**src/rtl/board_io_pkg.sv**
```systemverilog
// ----------------------------------------------------------------------------
// board_io_pkg
// Shared constants, types and helpers for the board I/O adapter.
//   COLOR_IN_W_DEF / COLOR_OUT_W_DEF : default colour widths (design / DAC)
//   DEBOUNCE_CYCLES_DEF               : default debounce length
//   db_cnt_def_t                      : debounce counter sized for the default
//   expand_color()                    : colour code to DAC value expansion
// ----------------------------------------------------------------------------
package board_io_pkg;

   localparam int COLOR_IN_W_DEF      = 2;
   localparam int COLOR_OUT_W_DEF     = 4;
   localparam int DEBOUNCE_CYCLES_DEF = 250000;

   typedef logic [$clog2(DEBOUNCE_CYCLES_DEF+1)-1:0] db_cnt_def_t;

   // Black stays black and full scale stays full scale; every other code is
   // left-aligned into the wider DAC word with zero fill. Widths up to 32.
   function automatic logic [31:0] expand_color(input logic [31:0] code,
                                                input int inW,
                                                input int outW);
      logic [31:0] inOnes;
      logic [31:0] outOnes;
      inOnes  = ~(32'hFFFF_FFFF << inW);
      outOnes = ~(32'hFFFF_FFFF << outW);
      if (code == 32'd0) begin
         expand_color = 32'd0;
      end else if (code == inOnes) begin
         expand_color = outOnes;
      end else begin
         expand_color = code << (outW - inW);
      end
   endfunction

endpackage

```
**src/rtl/board_io_adapter_btn_debounce.sv**
```systemverilog
// ----------------------------------------------------------------------------
// btn_debounce
// One button channel: 2-flop synchroniser, debouncer, press/release pulses
// and, when BOARD_IO_AUTOREPEAT_EN is defined, auto-repeat press pulses.
//   clock, reset    : system clock, asynchronous active-high reset
//   btn_raw         : raw asynchronous button input
//   btn_level       : debounced level
//   btn_press       : one-cycle pulse on debounced rise (and on repeats)
//   btn_release     : one-cycle pulse on debounced fall
// ----------------------------------------------------------------------------
module btn_debounce #(
   parameter int DEBOUNCE_CYCLES = 250000,
   parameter int REPEAT_DELAY    = 50000000,
   parameter int REPEAT_PERIOD   = 10000000
) (
   input  logic clock,
   input  logic reset,
   input  logic btn_raw,
   output logic btn_level,
   output logic btn_press,
   output logic btn_release
);

   localparam int CNT_W = $clog2(DEBOUNCE_CYCLES+1);

   logic             r_s1;
   logic             r_s2;
   logic             r_level;
   logic             r_press;
   logic             r_release;
   logic [CNT_W-1:0] r_cnt;
   logic             w_differ;
   logic             w_toggle;
   logic             w_repeat;

   assign w_differ = (r_s2 != r_level);
   assign w_toggle = w_differ && (r_cnt == CNT_W'(DEBOUNCE_CYCLES-1));

`ifdef BOARD_IO_AUTOREPEAT_EN
   localparam int RPT_MAX = (REPEAT_DELAY > REPEAT_PERIOD) ? REPEAT_DELAY : REPEAT_PERIOD;
   localparam int RPT_W   = $clog2(RPT_MAX+1);

   logic [RPT_W-1:0] r_rptCnt;
   logic             r_rptPeriodic;
   logic [RPT_W-1:0] w_rptTarget;

   // The first repeat waits the long delay, later ones the shorter period.
   // A debounced edge on the same cycle wins, so press and release never
   // coincide and no stray press follows the release.
   assign w_rptTarget = r_rptPeriodic ? RPT_W'(REPEAT_PERIOD-1) : RPT_W'(REPEAT_DELAY-1);
   assign w_repeat    = r_level && !w_toggle && (r_rptCnt == w_rptTarget);

   // Repeat timer is held clear while released and restarts on each press.
   always_ff @(posedge clock or posedge reset) begin
      if (reset) begin
         r_rptCnt      <= '0;
         r_rptPeriodic <= 1'b0;
      end else if (!r_level || w_toggle) begin
         r_rptCnt      <= '0;
         r_rptPeriodic <= 1'b0;
      end else if (w_repeat) begin
         r_rptCnt      <= '0;
         r_rptPeriodic <= 1'b1;
      end else begin
         r_rptCnt      <= r_rptCnt + 1'b1;
      end
   end
`else
   assign w_repeat = 1'b0;
`endif

   // Synchronise, then require DEBOUNCE_CYCLES consecutive disagreeing
   // samples before the level flips; any agreement restarts the count.
   always_ff @(posedge clock or posedge reset) begin
      if (reset) begin
         r_s1      <= 1'b0;
         r_s2      <= 1'b0;
         r_level   <= 1'b0;
         r_cnt     <= '0;
         r_press   <= 1'b0;
         r_release <= 1'b0;
      end else begin
         r_s1      <= btn_raw;
         r_s2      <= r_s1;
         r_press   <= (w_toggle && !r_level) || w_repeat;
         r_release <= w_toggle && r_level;
         if (!w_differ || w_toggle) begin
            r_cnt <= '0;
         end else begin
            r_cnt <= r_cnt + 1'b1;
         end
         if (w_toggle) begin
            r_level <= !r_level;
         end
      end
   end

   assign btn_level   = r_level;
   assign btn_press   = r_press;
   assign btn_release = r_release;

endmodule

```
**src/rtl/board_io_adapter.sv**
```systemverilog
// ----------------------------------------------------------------------------
// board_io_adapter
// Adapter between physical board I/O and a tt_um_* user design.
//   clock, reset           : system clock, asynchronous active-high reset
//   btn_raw                : raw buttons -> btn_level/btn_press/btn_release
//   rst_n_out              : synchronised active-low reset for the design
//   red/green/blue_in      : design colour codes -> expanded, registered *_out
//   hsync_in/vsync_in      : design syncs -> registered hsync_out/vsync_out
//   led_in                 : design LEDs -> registered led_out
// Build option: define BOARD_IO_AUTOREPEAT_EN to add held-button auto-repeat.
// ----------------------------------------------------------------------------
module board_io_adapter
   import board_io_pkg::*;
#(
   parameter int   NUM_BTN         = 4,
   parameter int   DEBOUNCE_CYCLES = 250000,
   parameter int   COLOR_IN_W      = COLOR_IN_W_DEF,
   parameter int   COLOR_OUT_W     = COLOR_OUT_W_DEF,
   parameter logic SYNC_IDLE       = 1'b1,
   parameter int   REPEAT_DELAY    = 50000000,
   parameter int   REPEAT_PERIOD   = 10000000
) (
   input  logic                   clock,
   input  logic                   reset,
   input  logic [NUM_BTN-1:0]     btn_raw,
   output logic [NUM_BTN-1:0]     btn_level,
   output logic [NUM_BTN-1:0]     btn_press,
   output logic [NUM_BTN-1:0]     btn_release,
   output logic                   rst_n_out,
   input  logic [COLOR_IN_W-1:0]  red_in,
   input  logic [COLOR_IN_W-1:0]  green_in,
   input  logic [COLOR_IN_W-1:0]  blue_in,
   input  logic                   hsync_in,
   input  logic                   vsync_in,
   output logic [COLOR_OUT_W-1:0] red_out,
   output logic [COLOR_OUT_W-1:0] green_out,
   output logic [COLOR_OUT_W-1:0] blue_out,
   output logic                   hsync_out,
   output logic                   vsync_out,
   input  logic [7:0]             led_in,
   output logic [7:0]             led_out
);

   logic [1:0] r_rstSync;

   for (genvar g = 0; g < NUM_BTN; g++) begin : g_btn
      btn_debounce #(
         .DEBOUNCE_CYCLES (DEBOUNCE_CYCLES),
         .REPEAT_DELAY    (REPEAT_DELAY),
         .REPEAT_PERIOD   (REPEAT_PERIOD)
      ) u_btn (
         .clock       (clock),
         .reset       (reset),
         .btn_raw     (btn_raw[g]),
         .btn_level   (btn_level[g]),
         .btn_press   (btn_press[g]),
         .btn_release (btn_release[g])
      );
   end

   // Assert immediately with reset, release two clean edges after it drops.
   always_ff @(posedge clock or posedge reset) begin
      if (reset) begin
         r_rstSync <= 2'b00;
      end else begin
         r_rstSync <= {r_rstSync[0], 1'b1};
      end
   end

   assign rst_n_out = r_rstSync[1];

   // Single register stage for colour, sync and LEDs keeps them aligned.
   always_ff @(posedge clock or posedge reset) begin
      if (reset) begin
         red_out   <= '0;
         green_out <= '0;
         blue_out  <= '0;
         hsync_out <= SYNC_IDLE;
         vsync_out <= SYNC_IDLE;
         led_out   <= '0;
      end else begin
         red_out   <= COLOR_OUT_W'(expand_color(32'(red_in),   COLOR_IN_W, COLOR_OUT_W));
         green_out <= COLOR_OUT_W'(expand_color(32'(green_in), COLOR_IN_W, COLOR_OUT_W));
         blue_out  <= COLOR_OUT_W'(expand_color(32'(blue_in),  COLOR_IN_W, COLOR_OUT_W));
         hsync_out <= hsync_in;
         vsync_out <= vsync_in;
         led_out   <= led_in;
      end
   end

endmodule

```
**config.mk**
```make
export PLATFORM = ihp-sg13g2
export DESIGN_NAME = board_io_adapter
export DESIGN_NICKNAME = d
export VERILOG_FILES = /design/src/rtl/board_io_pkg.sv /design/src/rtl/board_io_adapter_btn_debounce.sv /design/src/rtl/board_io_adapter.sv
export SDC_FILE = /design/constraint.sdc
export NUM_CORES = 1
export LEC_CHECK = 0
export BUFFER_PORTS_ARGS = -buffer_cell sg13g2_buf_4
export CORE_MARGIN = 24
export CORE_UTILIZATION = 58
export CTS_CLUSTER_DIAMETER = 150
export DETAILED_ROUTE_END_ITERATION = 7
export PLACE_DENSITY_LB_ADDON = 0.08
export SYNTH_ARGS = -nofsm -noshare
export SYNTH_HDL_FRONTEND = slang
export SYNTH_HIERARCHICAL = 1
export SYNTH_SLANG_ARGS = --single-unit
```
**constraint.sdc**
```tcl
create_clock -name clock -period 1.5 [get_ports clock]
set_input_delay 0.075 -clock clock [delete_from_list [all_inputs] [get_ports clock]]
set_output_delay 0.075 -clock clock [all_outputs]
set_load 0.01 [all_outputs]
```
== After elaboration in Yosys (flattened, before gate mapping) ==
Index checks and enable logic that the tools add are counted.
Operators by class
  add/subtract/negate cells: 4
  eq/ne operators: 11
  multiplexer cells: 10
  reduce and logical (&&, ||, !) cells: 27
Operator list (count)
  $add 18x1->18 const B: 4
  $eq 18x18->1 const B: 4
  $mux 18: 4
  $mux 4: 6
  $logic_and 1x1->1: 12
  $logic_not 1->1: 8
  $eq 2x2->1 const B: 3
  $logic_not 2->1: 3
  $logic_or 1x1->1: 4
  $ne 1x1->1: 4
Storage, ports and cells
  bits in registers: 116
  input port bits: 22
  output and inout port bits: 35

== Longest topological paths before layout ==
Gate-level depths: netlist (run 1).
  depth in word-level cells: 4
  mapped depth: 6
  mapped depth without buffers: 4

== Cells and area by module ==
Netlist (run 1), hierarchy kept.
Modules (own cells, without submodules)
  btn_debounce: instances 4, cells each 108, area each 1974.1 µm², sequential area each 1126.7 µm²
  board_io_adapter: instances 1, cells each 33, area each 1112.2 µm², sequential area each 1028.8 µm²

== Worst setup path after synthesis (run 1) ==
No wires, ideal clock.
  path kind: register to register
  start: register g_btn[0].u_btn.r_cnt[0]
  end: register g_btn[0].u_btn.r_cnt[15]
  setup time: 125 ps
  arrival: 1049 ps
  required time: 1375 ps
  setup slack: 325 ps
  stages on the path, launching flop included: 6
  buffers on the path: 1
  path through: dfrbpq_1 > nand4_1 > or4_1 > buf_4 > or4_1 > a21oi_1
On the way
  cells in the longest elaborated chain, start to end: 4
  elaborated cells between the ends (all ways): 5
Ends and longest elaborated chain
  start: declaration: line board_io_adapter_btn_debounce.sv:31  | logic [CNT_W-1:0] r_cnt;
  start signal: assignment: line board_io_adapter_btn_debounce.sv:90  | r_cnt <= r_cnt + 1'b1;
  branches (longest 3 deep; another with $add 18x1->18)
  $mux 18 *: line board_io_adapter_btn_debounce.sv:87  | if (!w_differ || w_toggle) begin
Every way passes the cells marked *.
A chain may end at the register's enable or synchronous reset.

== Final worst setup path (run 1) ==
  start: register g_btn[1].u_btn.r_cnt[0]
  end: register g_btn[1].u_btn.r_cnt[11]
On the way
  cells in the longest elaborated chain, start to end: 4
  elaborated cells between the ends (all ways): 5
Ends and longest elaborated chain (line)
  start: declaration: board_io_adapter_btn_debounce.sv:31
  start signal: assignment: board_io_adapter_btn_debounce.sv:90
  branches (longest 3 deep; another with $add 18x1->18)
  $mux 18 *: board_io_adapter_btn_debounce.sv:87
Marked as above.

==> run metrics, run 1 <==
GR Util Metal4=0.153%; Ant. Diodes=0; fin worst setup slack=180 ps; Wirelength per Cell=24.3 um; worst skew pair latency=420 ps; routed vias/inst=6.01; PD cells=617 mW/mm^2; Pint=5.83 mW; Synth top cells by count=dfrbpq_1 (113), nor2_1 (72), xnor2_1 (36); number of setup buffers added after CTS=0; Crit Path Category=reg2reg; dpl hpwl=10600 um; Top Ports=57; Final nets=627; wl on Metal2=8000 um; CP Max Fanout=8; CTS sink cnt=113; Tapcells=0; routability cong.=0.551; Worst Tran Pin Value=315 ps; total congestion overflow=0; DRC viols=0; Reg2Reg Setup Slack=180 ps; net switching power=1.05 mW; startpoint types=flop; skew final=7.85 ps; sequential element share of the synthesized area=61.5%; FF+latch count, synth=113; synth warn=7; drt total wl=15000 um; Metal2 usage in global routing=18.6%; H-tree depth=5; Slew Limit Fails=0; most area-hungry cell type in the Yosys netlist=dfrbpq_1; initial cell density of the core=59.9%; # port buffers=56; most frequent cell after synthesis=dfrbpq_1; gr busiest metal=Metal2; post-route ant nets=0; leakage=323 nW; Mapped Cells=465; synth top area cells=dfrbpq_1 (61%), nor2_1 (5.8%), xnor2_1 (5.8%); post-layout util=74.2%; Site Rows=32; crit path capture type=flop; largest net degree at the start of global routing=17; syn_area_per_cell=19.4 sq um; Yosys top cell area share=61.5%; CTS tree=done; fraction of layout cells with a size suffix above 1=18.6%; final hold viol count=0; setup TNS=0 ps; die height=173 um; WL Metal3=6620 um; syn_nets=487; vias in the first global route=3859; dpl cell area=0.00988 sq mm; logic gate share of total power=3.0%; final worst-path cycle share=88.0%; Max Cap Viol=0; Metal3 Use GR=11.3%; DIE AREA=0.0298 sq mm; Max Freq=757 MHz; clock buffer count from CTS=49; power share of the clock group=36.7%; first-pass GRT wire length=24800 um; drt first-iter violations=225; dpl cells=533; clock transition at the registers of the reported paths=40 ps; gr usage total=7.31%; Tot Pwr=6.88 mW; CP arrival=1620 ps; Post-synth top flop=dfrbpq_1; Via Count=3717; Flop pwr share=60.2%; Worst VDD drop=16500 uV; Metal4 WL post-DR=414 um; failing checks=max-fanout violations; worst hold path class=in2reg; worst-case clock buffer depth=3; CTS root buffer=buf_4; hold slack=122 ps; pre-CTS setup slack=218 ps; Syn Std Cell Area=0.00901 sq mm; CP required=1800 ps; CTS Hold Bufs=21; pins over their fanout limit=1; Pre-Repair DR Iteration Count=4; final instance area=0.0112 sq mm; RSZ-0062 raised after global routing=no; min Tclk post-route=1320 ps; Die Wd=173 um; status=finished with violations; Cell variety after synth=22; area grow syn2layout=23.8%; core area=0.0150 sq mm; Non-Filler Instances=618; initial antenna violation count=0; switching share of power=15.2%; final setup violation count=0; post-CTS sizing=0; Slew headroom=87.4%
[state kept, by name, indices dropped and copies added, names as in the netlist]
| name | cells |
|---|---|
| g_btn.u_btn/r_cnt | 72 |
| blue_out | 3 |
| g_btn.u_btn/btn_press | 4 |
| vsync_out | 1 |
| red_out | 3 |
| led_out | 8 |
| g_btn.u_btn/r_s2 | 4 |
| r_rstSync | 2 |
| g_btn.u_btn/btn_level | 4 |
| g_btn.u_btn/btn_release | 4 |
| hsync_out | 1 |
| green_out | 3 |
| g_btn.u_btn/r_s1 | 4 |
[cell families after synthesis]
family | share of synthesized area, %
AO/OA/AOI/OAI | 4.43
XOR/XNOR | 9.02
buffers and inverters | 3.61
flip-flops | 61.5
other | 0.0806
AND/OR/NAND/NOR | 21.4
[worst max-delay path: stages (launching register included)]
cell	delay [ps]
dfrbpq_1	250
and4_1	220
nand4_1	160
o21ai_1	310
buf_2	210
nor2_1	60
[cell usage in the layout (no fill, tap or decap)]
master and count:
a21oi_1 20, and2_1 7, and4_1 8, buf_1 25, buf_2 2, buf_4 89, buf_8 16, dfrbpq_1 113
dlygate4sd3_1 21, inv_1 48, nand2_1 16, nand3_1 24, nand4_1 24, nor2_1 72, nor2b_1 8, nor3_1 8
nor4_1 8, o21ai_1 24, or3_1 4, or3_2 8, or4_1 16, tiehi 1, xnor2_1 36, xor2_1 20
[power by group through the flow]
stage | Sequential, mW | Combinational (mW) | Clock, mW
after floorplan | 4.18 | 0.0732 | 0
after global placement | 4.18 | 0.172 | 0
after detailed placement | 4.19 | 0.175 | 0
after CTS | 4.15 | 0.211 | 2.56
after global routing | 4.15 | 0.230 | 2.74
final | 4.15 | 0.209 | 2.53
[layer usage]
layer   share of wire (%)  vias up
Metal5                  0        -
Metal4                2.8        0
Metal3                 44       86
Metal2                 53     1657
Metal1                  -     1974
[final timing paths]
path                                                   start                                 end  depth (start not counted)
hold / removal                                     led_in[4]                led_out[4]$_DFF_PP0_                          2
max in group asynchronous                              reset                red_out[2]$_DFF_PP0_                          4
setup / recovery           g_btn[1].u_btn/r_cnt[0]$_DFF_PP0_  g_btn[1].u_btn/r_cnt[11]$_DFF_PP0_                          5
hold reg to reg                g_btn[3].u_btn/r_s1$_DFF_PP0_       g_btn[3].u_btn/r_s2$_DFF_PP0_                          0
setup reg to reg           g_btn[1].u_btn/r_cnt[0]$_DFF_PP0_  g_btn[1].u_btn/r_cnt[11]$_DFF_PP0_                          5
min in group asynchronous                              reset       g_btn[1].u_btn/r_s1$_DFF_PP0_                          3
[area by class of cell]
type	instances	area, sq um
clock buffer	49	856
clock inverter	15	81.6
fill	620	3880
inverter	33	180
multi-input combinational	303	3140
sequential	113	5540
tie	1	7.26
timing repair buffer	104	1360
No activity file was read; power rests on OpenSTA's default activity.
==> run 2, diff against run 1 <==
Settings changed: REMOVE_ABC_BUFFERS from default to 1.
==> run 2 against run 1 <==
The run still ends with max-fanout violations unresolved. Sequential share of layout area decreased by 0.065 points. Clock-buffer cell count is the same. Register-to-register slack barely moved. Clock power is essentially flat. Critical path type unchanged. Largest cell class unchanged. Largest power group unchanged.
==> run metrics, run 2 (same netlist as run 1, synthesis figures left out) <==
Crit Path Category=reg2reg (unchanged); worst skew pair latency=420 ps (about the same); worst r2r src=g_btn[3].u_btn/r_cnt[0]$_DFF_PP0_ (was g_btn[1].u_btn/r_cnt[0]$_DFF_PP0_); crit path capture type=flop (unchanged); failing checks=max-fanout violations (unchanged); wl on Metal2=8040 um (was 8000 um); leakage=321 nW (was 323 nW); skew final=7.20 ps (was 7.85 ps); DRC viols=0 (unchanged); H-tree depth=5 (unchanged); clock buffer count from CTS=49 (unchanged); buffers plus inverters on the worst setup path=1 (unchanged); PD cells=616 mW/mm^2 (was 617 mW/mm^2); most frequent cells in the layout=dfrbpq_1 (113), buf_4 (89), nor2_1 (72) (unchanged); area grow syn2layout=24.0% (was 23.8%); Pre-Repair DR Iteration Count=4 (unchanged); worst hold path class=in2reg (unchanged); dpl hpwl=10500 um (was 10600 um); crit path max-delay cell type=o21ai_1 (unchanged); Wirelength per Cell=24.0 um (was 24.3 um); initial cell density of the core=59.9% (unchanged); Tapcells=0 (unchanged); Worst Min Path Start=btn_raw[1] (was led_in[4]); Max Freq=754 MHz (was 757 MHz); Max Cap Viol=0 (unchanged); CP arrival=1620 ps (about the same); Die Wd=173 um (unchanged); flip-flop and latch area=0.00554 sq mm (unchanged); drt first-iter violations=157 (was 225); final hold viol count=0 (unchanged); min Tclk post-route=1330 ps (was 1320 ps); Non-Filler Instances=620 (was 618); routed vias/inst=6.01 (about the same); CTS tree=done (unchanged); initial antenna violation count=0 (unchanged); CTS sink cnt=113 (unchanged); clock transition at the registers of the reported paths=30 ps (was 40 ps); fill cell count=621 (was 620); fraction of layout cells with a size suffix above 1=18.5% (was 18.6%); DIE AREA=0.0298 sq mm (unchanged); die height=173 um (unchanged); # port buffers=56 (unchanged); post-route ant nets=0 (unchanged); dpl cells=535 (was 533); Slew headroom=87.6% (was 87.4%); Site Rows=32 (unchanged); Hold EP=g_btn[1].u_btn/r_s1$_DFF_PP0_ (was led_out[4]$_DFF_PP0_); Worst Tran Pin Value=311 ps (was 315 ps); reg2reg path depth=5 (unchanged); CP max stage delay=310 ps (about the same); Slew Limit Fails=0 (unchanged); r2r endpoint=g_btn[3].u_btn/r_cnt[1]$_DFF_PP0_ (was g_btn[1].u_btn/r_cnt[11]$_DFF_PP0_); leading cell type in the layout, fill and taps excluded=dfrbpq_1 (unchanged); CTS root buffer=buf_4 (unchanged); core area=0.0150 sq mm (unchanged); Worst VDD drop=9090 uV (was 16500 uV); routability cong.=0.562 (was 0.551); Final nets=629 (was 627); Metal4 WL post-DR=292 um (was 414 um); CP required=1790 ps (was 1800 ps); Largest regs=g_btn.u_btn/r_cnt: 72 flops, led_out: 8 flops (unchanged); Tot Pwr=6.88 mW (about the same); multi-input logic area=0.00314 sq mm (unchanged); CP Cell Sequence=and4_1 -> nand4_1 -> o21ai_1 -> buf_1 -> nor2_1 (was and4_1 -> nand4_1 -> o21ai_1 -> buf_2 -> nor2_1); Biggest register=g_btn.u_btn/r_cnt (unchanged); worst-case clock buffer depth=3 (unchanged); RSZ-0062 raised after global routing=no (unchanged); first-pass GRT wire length=24900 um (was 24800 um); post-layout util=74.3% (was 74.2%); setup TNS=0 ps (unchanged); Largest register FFs=72 (unchanged); Via Count=3726 (was 3717); Ant. Diodes=0 (unchanged); drt total wl=14800 um (was 15000 um); startpoint types=flop (unchanged); CP delay by family, top=simple AND/OR/NAND/NOR gates (unchanged); status=finished with violations (unchanged); Top Ports=57 (unchanged); Reg2Reg Setup Slack=170 ps (was 180 ps); largest net degree at the start of global routing=17 (unchanged); final worst-path cycle share=88.4% (was 88.0%); total congestion overflow=0 (unchanged); pins over their fanout limit=1 (unchanged); hold path depth=2 (unchanged); WL Metal3=6500 um (was 6620 um); gr usage total=7.22% (was 7.31%); CP Max Fanout=7 (was 8); vias in the first global route=3986 (was 3859); final setup violation count=0 (unchanged)
[run 2: repair_timing]
item                       4_1_cts  5_1_grt
hold buffers                    21        0
hold endpoints to repair        31        0
resized for setup                0        0
setup buffers                    0        0
setup endpoints to repair        0        0
[run 2: worst max path at each step]
stage,start,endpoint,slack (ps),cells after the start
2_1_floorplan,g_btn[0].u_btn/r_cnt[0]$_DFF_PP0_,g_btn[0].u_btn/r_cnt[10]$_DFF_PP0_,260,4
3_3_place_gp,g_btn[3].u_btn/r_cnt[0]$_DFF_PP0_,g_btn[3].u_btn/r_cnt[8]$_DFF_PP0_,270,5
3_5_place_dp,g_btn[3].u_btn/r_cnt[0]$_DFF_PP0_,g_btn[3].u_btn/r_cnt[1]$_DFF_PP0_,230,5
4_1_cts,g_btn[2].u_btn/r_cnt[0]$_DFF_PP0_,g_btn[2].u_btn/r_cnt[5]$_DFF_PP0_,200,5
5_1_grt,g_btn[3].u_btn/r_cnt[0]$_DFF_PP0_,g_btn[3].u_btn/r_cnt[1]$_DFF_PP0_,70,5
6_report,g_btn[3].u_btn/r_cnt[0]$_DFF_PP0_,g_btn[3].u_btn/r_cnt[1]$_DFF_PP0_,170,5
[run 2: power breakdown]
group | switching [mW] | internal [mW] | total, mW
clock | 0.914 | 1.61 | 2.52
sequential | 0.0291 | 4.12 | 4.15
combinational | 0.100 | 0.111 | 0.211
[run 2: worst reg2reg max path: stages, from the launching register on]
cell      delay (ps)
dfrbpq_1         230
and4_1           230
nand4_1          170
o21ai_1          310
buf_1            210
nor2_1            70
[run 2: metrics by stage]
stage	hold WS, ps	instance area, sq um	setup WS [ps]
finish	127	11200	174
floorplan	107	8860	257
global route	98.9	11200	70.7
CTS	108	11200	199
global placement	167	9890	266
detailed placement	167	9890	225
[run 2: metal layers]
metal | vias up | share of wire, % | track usage (%)
Metal1 | 1983 | - | -
Metal2 | 1681 | 54 | 18.9
Metal3 | 59 | 44 | 10.9
Metal4 | 3 | 2.0 | 0
Metal5 | - | 0.13 | 0
[run 2: final cells by class]
class	count	share of cell area, %
Sequential cell	113	49.6
Multi-Input combinational cell	303	28.1
Timing Repair Buffer	106	12.3
Clock buffer	49	7.67
Inverter	33	1.61
Clock inverter	15	0.731
Tie cell	1	0.0650
==> run 3, diff against run 2 <==
Settings changed: CORE_ASPECT_RATIO from default to 1.5.
==> run 3 against run 2 <==
The flow still finishes with violations (max-fanout violations). Total power grew 28%. Clock power rose by 75%. Sequential share of layout area decreased by 2.7 points. Design area is 5.8% higher. Fmax rose by 3.7%. Largest power group is now the clock network. Highest routed layer is now Metal4.
==> run metrics, run 3 (same netlist as run 1, synthesis figures left out) <==
Worst Setup SP=g_btn[3].u_btn/r_cnt[0]$_DFF_PP0_ (unchanged); CTS sink cnt=113 (unchanged); most frequent cells in the layout=dfrbpq_1 (113), nor2_1 (72), buf_4 (56) (was dfrbpq_1 (113), buf_4 (89), nor2_1 (72)); first-pass GRT wire length=25400 um (was 24900 um); Tot Pwr=8.77 mW (was 6.88 mW); Reg2Reg Setup Slack=220 ps (was 170 ps); reg2reg path depth=4 (was 5); total congestion overflow=0 (unchanged); r2r endpoint=g_btn[3].u_btn/btn_level$_DFFE_PP0P_ (was g_btn[3].u_btn/r_cnt[1]$_DFF_PP0_); CTS tree=done (unchanged); leakage=303 nW (was 321 nW); final hold viol count=0 (unchanged); fin worst setup slack=222 ps (was 174 ps); PD cells=742 mW/mm^2 (was 616 mW/mm^2); drt total wl=15400 um (was 14800 um); post-route ant nets=0 (unchanged); die height=201 um (was 173 um); Critical Path End=g_btn[3].u_btn/btn_level$_DFFE_PP0P_ (was g_btn[3].u_btn/r_cnt[1]$_DFF_PP0_); Slew Limit Fails=0 (unchanged); status=finished with violations (unchanged); core area=0.0149 sq mm (was 0.0150 sq mm); Worst Tran Pin Value=296 ps (was 311 ps); Largest register FFs=72 (unchanged); hold slack=183 ps (was 127 ps); initial antenna violation count=0 (unchanged); Slew headroom=88.2% (was 87.6%); routed vias/inst=6.04 (was 6.01); crit path capture type=flop (unchanged); Via Count=3745 (was 3726); worst-case clock buffer depth=3 (unchanged); setup TNS=0 ps (unchanged); CTS root buffer=buf_8 (was buf_4); vias in the first global route=3868 (was 3986); CP Max Fanout=6 (was 7); gr usage total=7.50% (was 7.22%); Tapcells=0 (unchanged); DRC viols=0 (unchanged); Wirelength per Cell=24.8 um (was 24.0 um); dpl hpwl=10500 um (about the same); routability cong.=0.573 (was 0.562); min Tclk post-route=1280 ps (was 1330 ps); Ant. Diodes=0 (unchanged); DIE AREA=0.0300 sq mm (was 0.0298 sq mm); fraction of layout cells with a size suffix above 1=18.4% (was 18.5%); # port buffers=56 (unchanged); pre-CTS setup slack=264 ps (was 225 ps); RSZ-0062 raised after global routing=no (unchanged); final worst-path cycle share=85.2% (was 88.4%); H-tree depth=5 (unchanged); Crit Path Category=reg2reg (unchanged); Pre-Repair DR Iteration Count=4 (unchanged); final setup violation count=0 (unchanged); initial cell density of the core=60.3% (was 59.9%); pins over their fanout limit=1 (unchanged); Max Cap Viol=0 (unchanged); CP required=1730 ps (was 1790 ps); skew final=4.65 ps (was 7.20 ps); number of setup buffers added after CTS=0 (unchanged); post-layout util=79.1% (was 74.3%); Biggest register=g_btn.u_btn/r_cnt (unchanged); Site Rows=39 (was 32); Top Ports=57 (unchanged); area grow syn2layout=31.2% (was 24.0%); startpoint types=flop (unchanged); Max Freq=782 MHz (was 754 MHz); largest net degree at the start of global routing=17 (unchanged); leading cell type in the layout, fill and taps excluded=dfrbpq_1 (unchanged); Die Wd=150 um (was 173 um); CP arrival=1500 ps (was 1620 ps); post-CTS sizing=0 (unchanged); worst skew pair latency=360 ps (was 420 ps); worst hold path class=in2reg (unchanged); drt first-iter violations=183 (was 157); Worst VDD drop=6540 uV (was 9090 uV); clock transition at the registers of the reported paths=20 ps (was 30 ps); Largest regs=g_btn.u_btn/r_cnt: 72 flops, led_out: 8 flops (unchanged); clock buffer count from CTS=49 (unchanged); Final nets=629 (unchanged); worst r2r src=g_btn[3].u_btn/r_cnt[0]$_DFF_PP0_ (unchanged); failing checks=max-fanout violations (unchanged)
## run 3: cell count changes in the layout (fill, tap and decap cells not counted)
| cell | before | now |
|---|---|---|
| buf_1 | 27 | 28 |
| buf_4 | 89 | 56 |
| buf_16 | 0 | 16 |
| buf_8 | 16 | 33 |
| buf_2 | 2 | 1 |
## run 3: worst min path at each step
| stage | from | end | slack [ps] | cells after the start |
|---|---|---|---|---|
| after floorplan | blue_in[0] | blue_out[2]$_DFF_PP0_ | 110 | 0 |
| after detailed placement | led_in[7] | led_out[7]$_DFF_PP0_ | 170 | 1 |
| after CTS | led_in[0] | led_out[0]$_DFF_PP0_ | 160 | 2 |
| final | btn_raw[0] | g_btn[0].u_btn/r_s1$_DFF_PP0_ | 180 | 2 |
| after global routing | btn_raw[0] | g_btn[0].u_btn/r_s1$_DFF_PP0_ | 160 | 2 |
| after global placement | led_in[6] | led_out[6]$_DFF_PP0_ | 170 | 1 |
## run 3: critical path: stages, from the launching register on
cell and delay (ps):
dfrbpq_1 240, and4_1 240, nand4_1 190, nor4_1 300, xor2_1 170
## run 3: routing by layer
metal   share of wire (%)  wire, um  global-route usage [%]  up-vias
Metal2                 59      9020                    20.9     1701
Metal4                2.5       390                       0        0
Metal3                 39      5950                    10.3       60
Metal5                  0         0                       0        -
Metal1                  -         -                       -     1984
## run 3: through the flow
step / instances / cell area (sq um)
final: 620 / 11800
after global routing: 620 / 11800
after CTS: 620 / 11800
after detailed placement: 535 / 9890
after global placement: 535 / 9890
after floorplan: 450 / 8860
## run 3: cell type report
cell class	count	area, sq um
inverters	33	180
repair buffers	106	1370
fillers	531	3110
tie cells	1	7.26
clock buffers	49	1500
multi-input cells	303	3140
flip-flops and latches	113	5540
clock inverters	15	81.6
## run 3: power by group
| group | total [mW] | internal [mW] | switching (mW) |
|---|---|---|---|
| Combinational | 0.211 | 0.111 | 0.101 |
| Clock | 4.40 | 3.18 | 1.22 |
| Sequential | 4.16 | 4.13 | 0.0303 |
| Total | 8.77 | 7.42 | 1.35 |
## run 3: timing repair
item / CTS / global route
hold buffers: 21 / 0
setup endpoints to repair: 0 / 0
hold endpoints to repair: 26 / 0
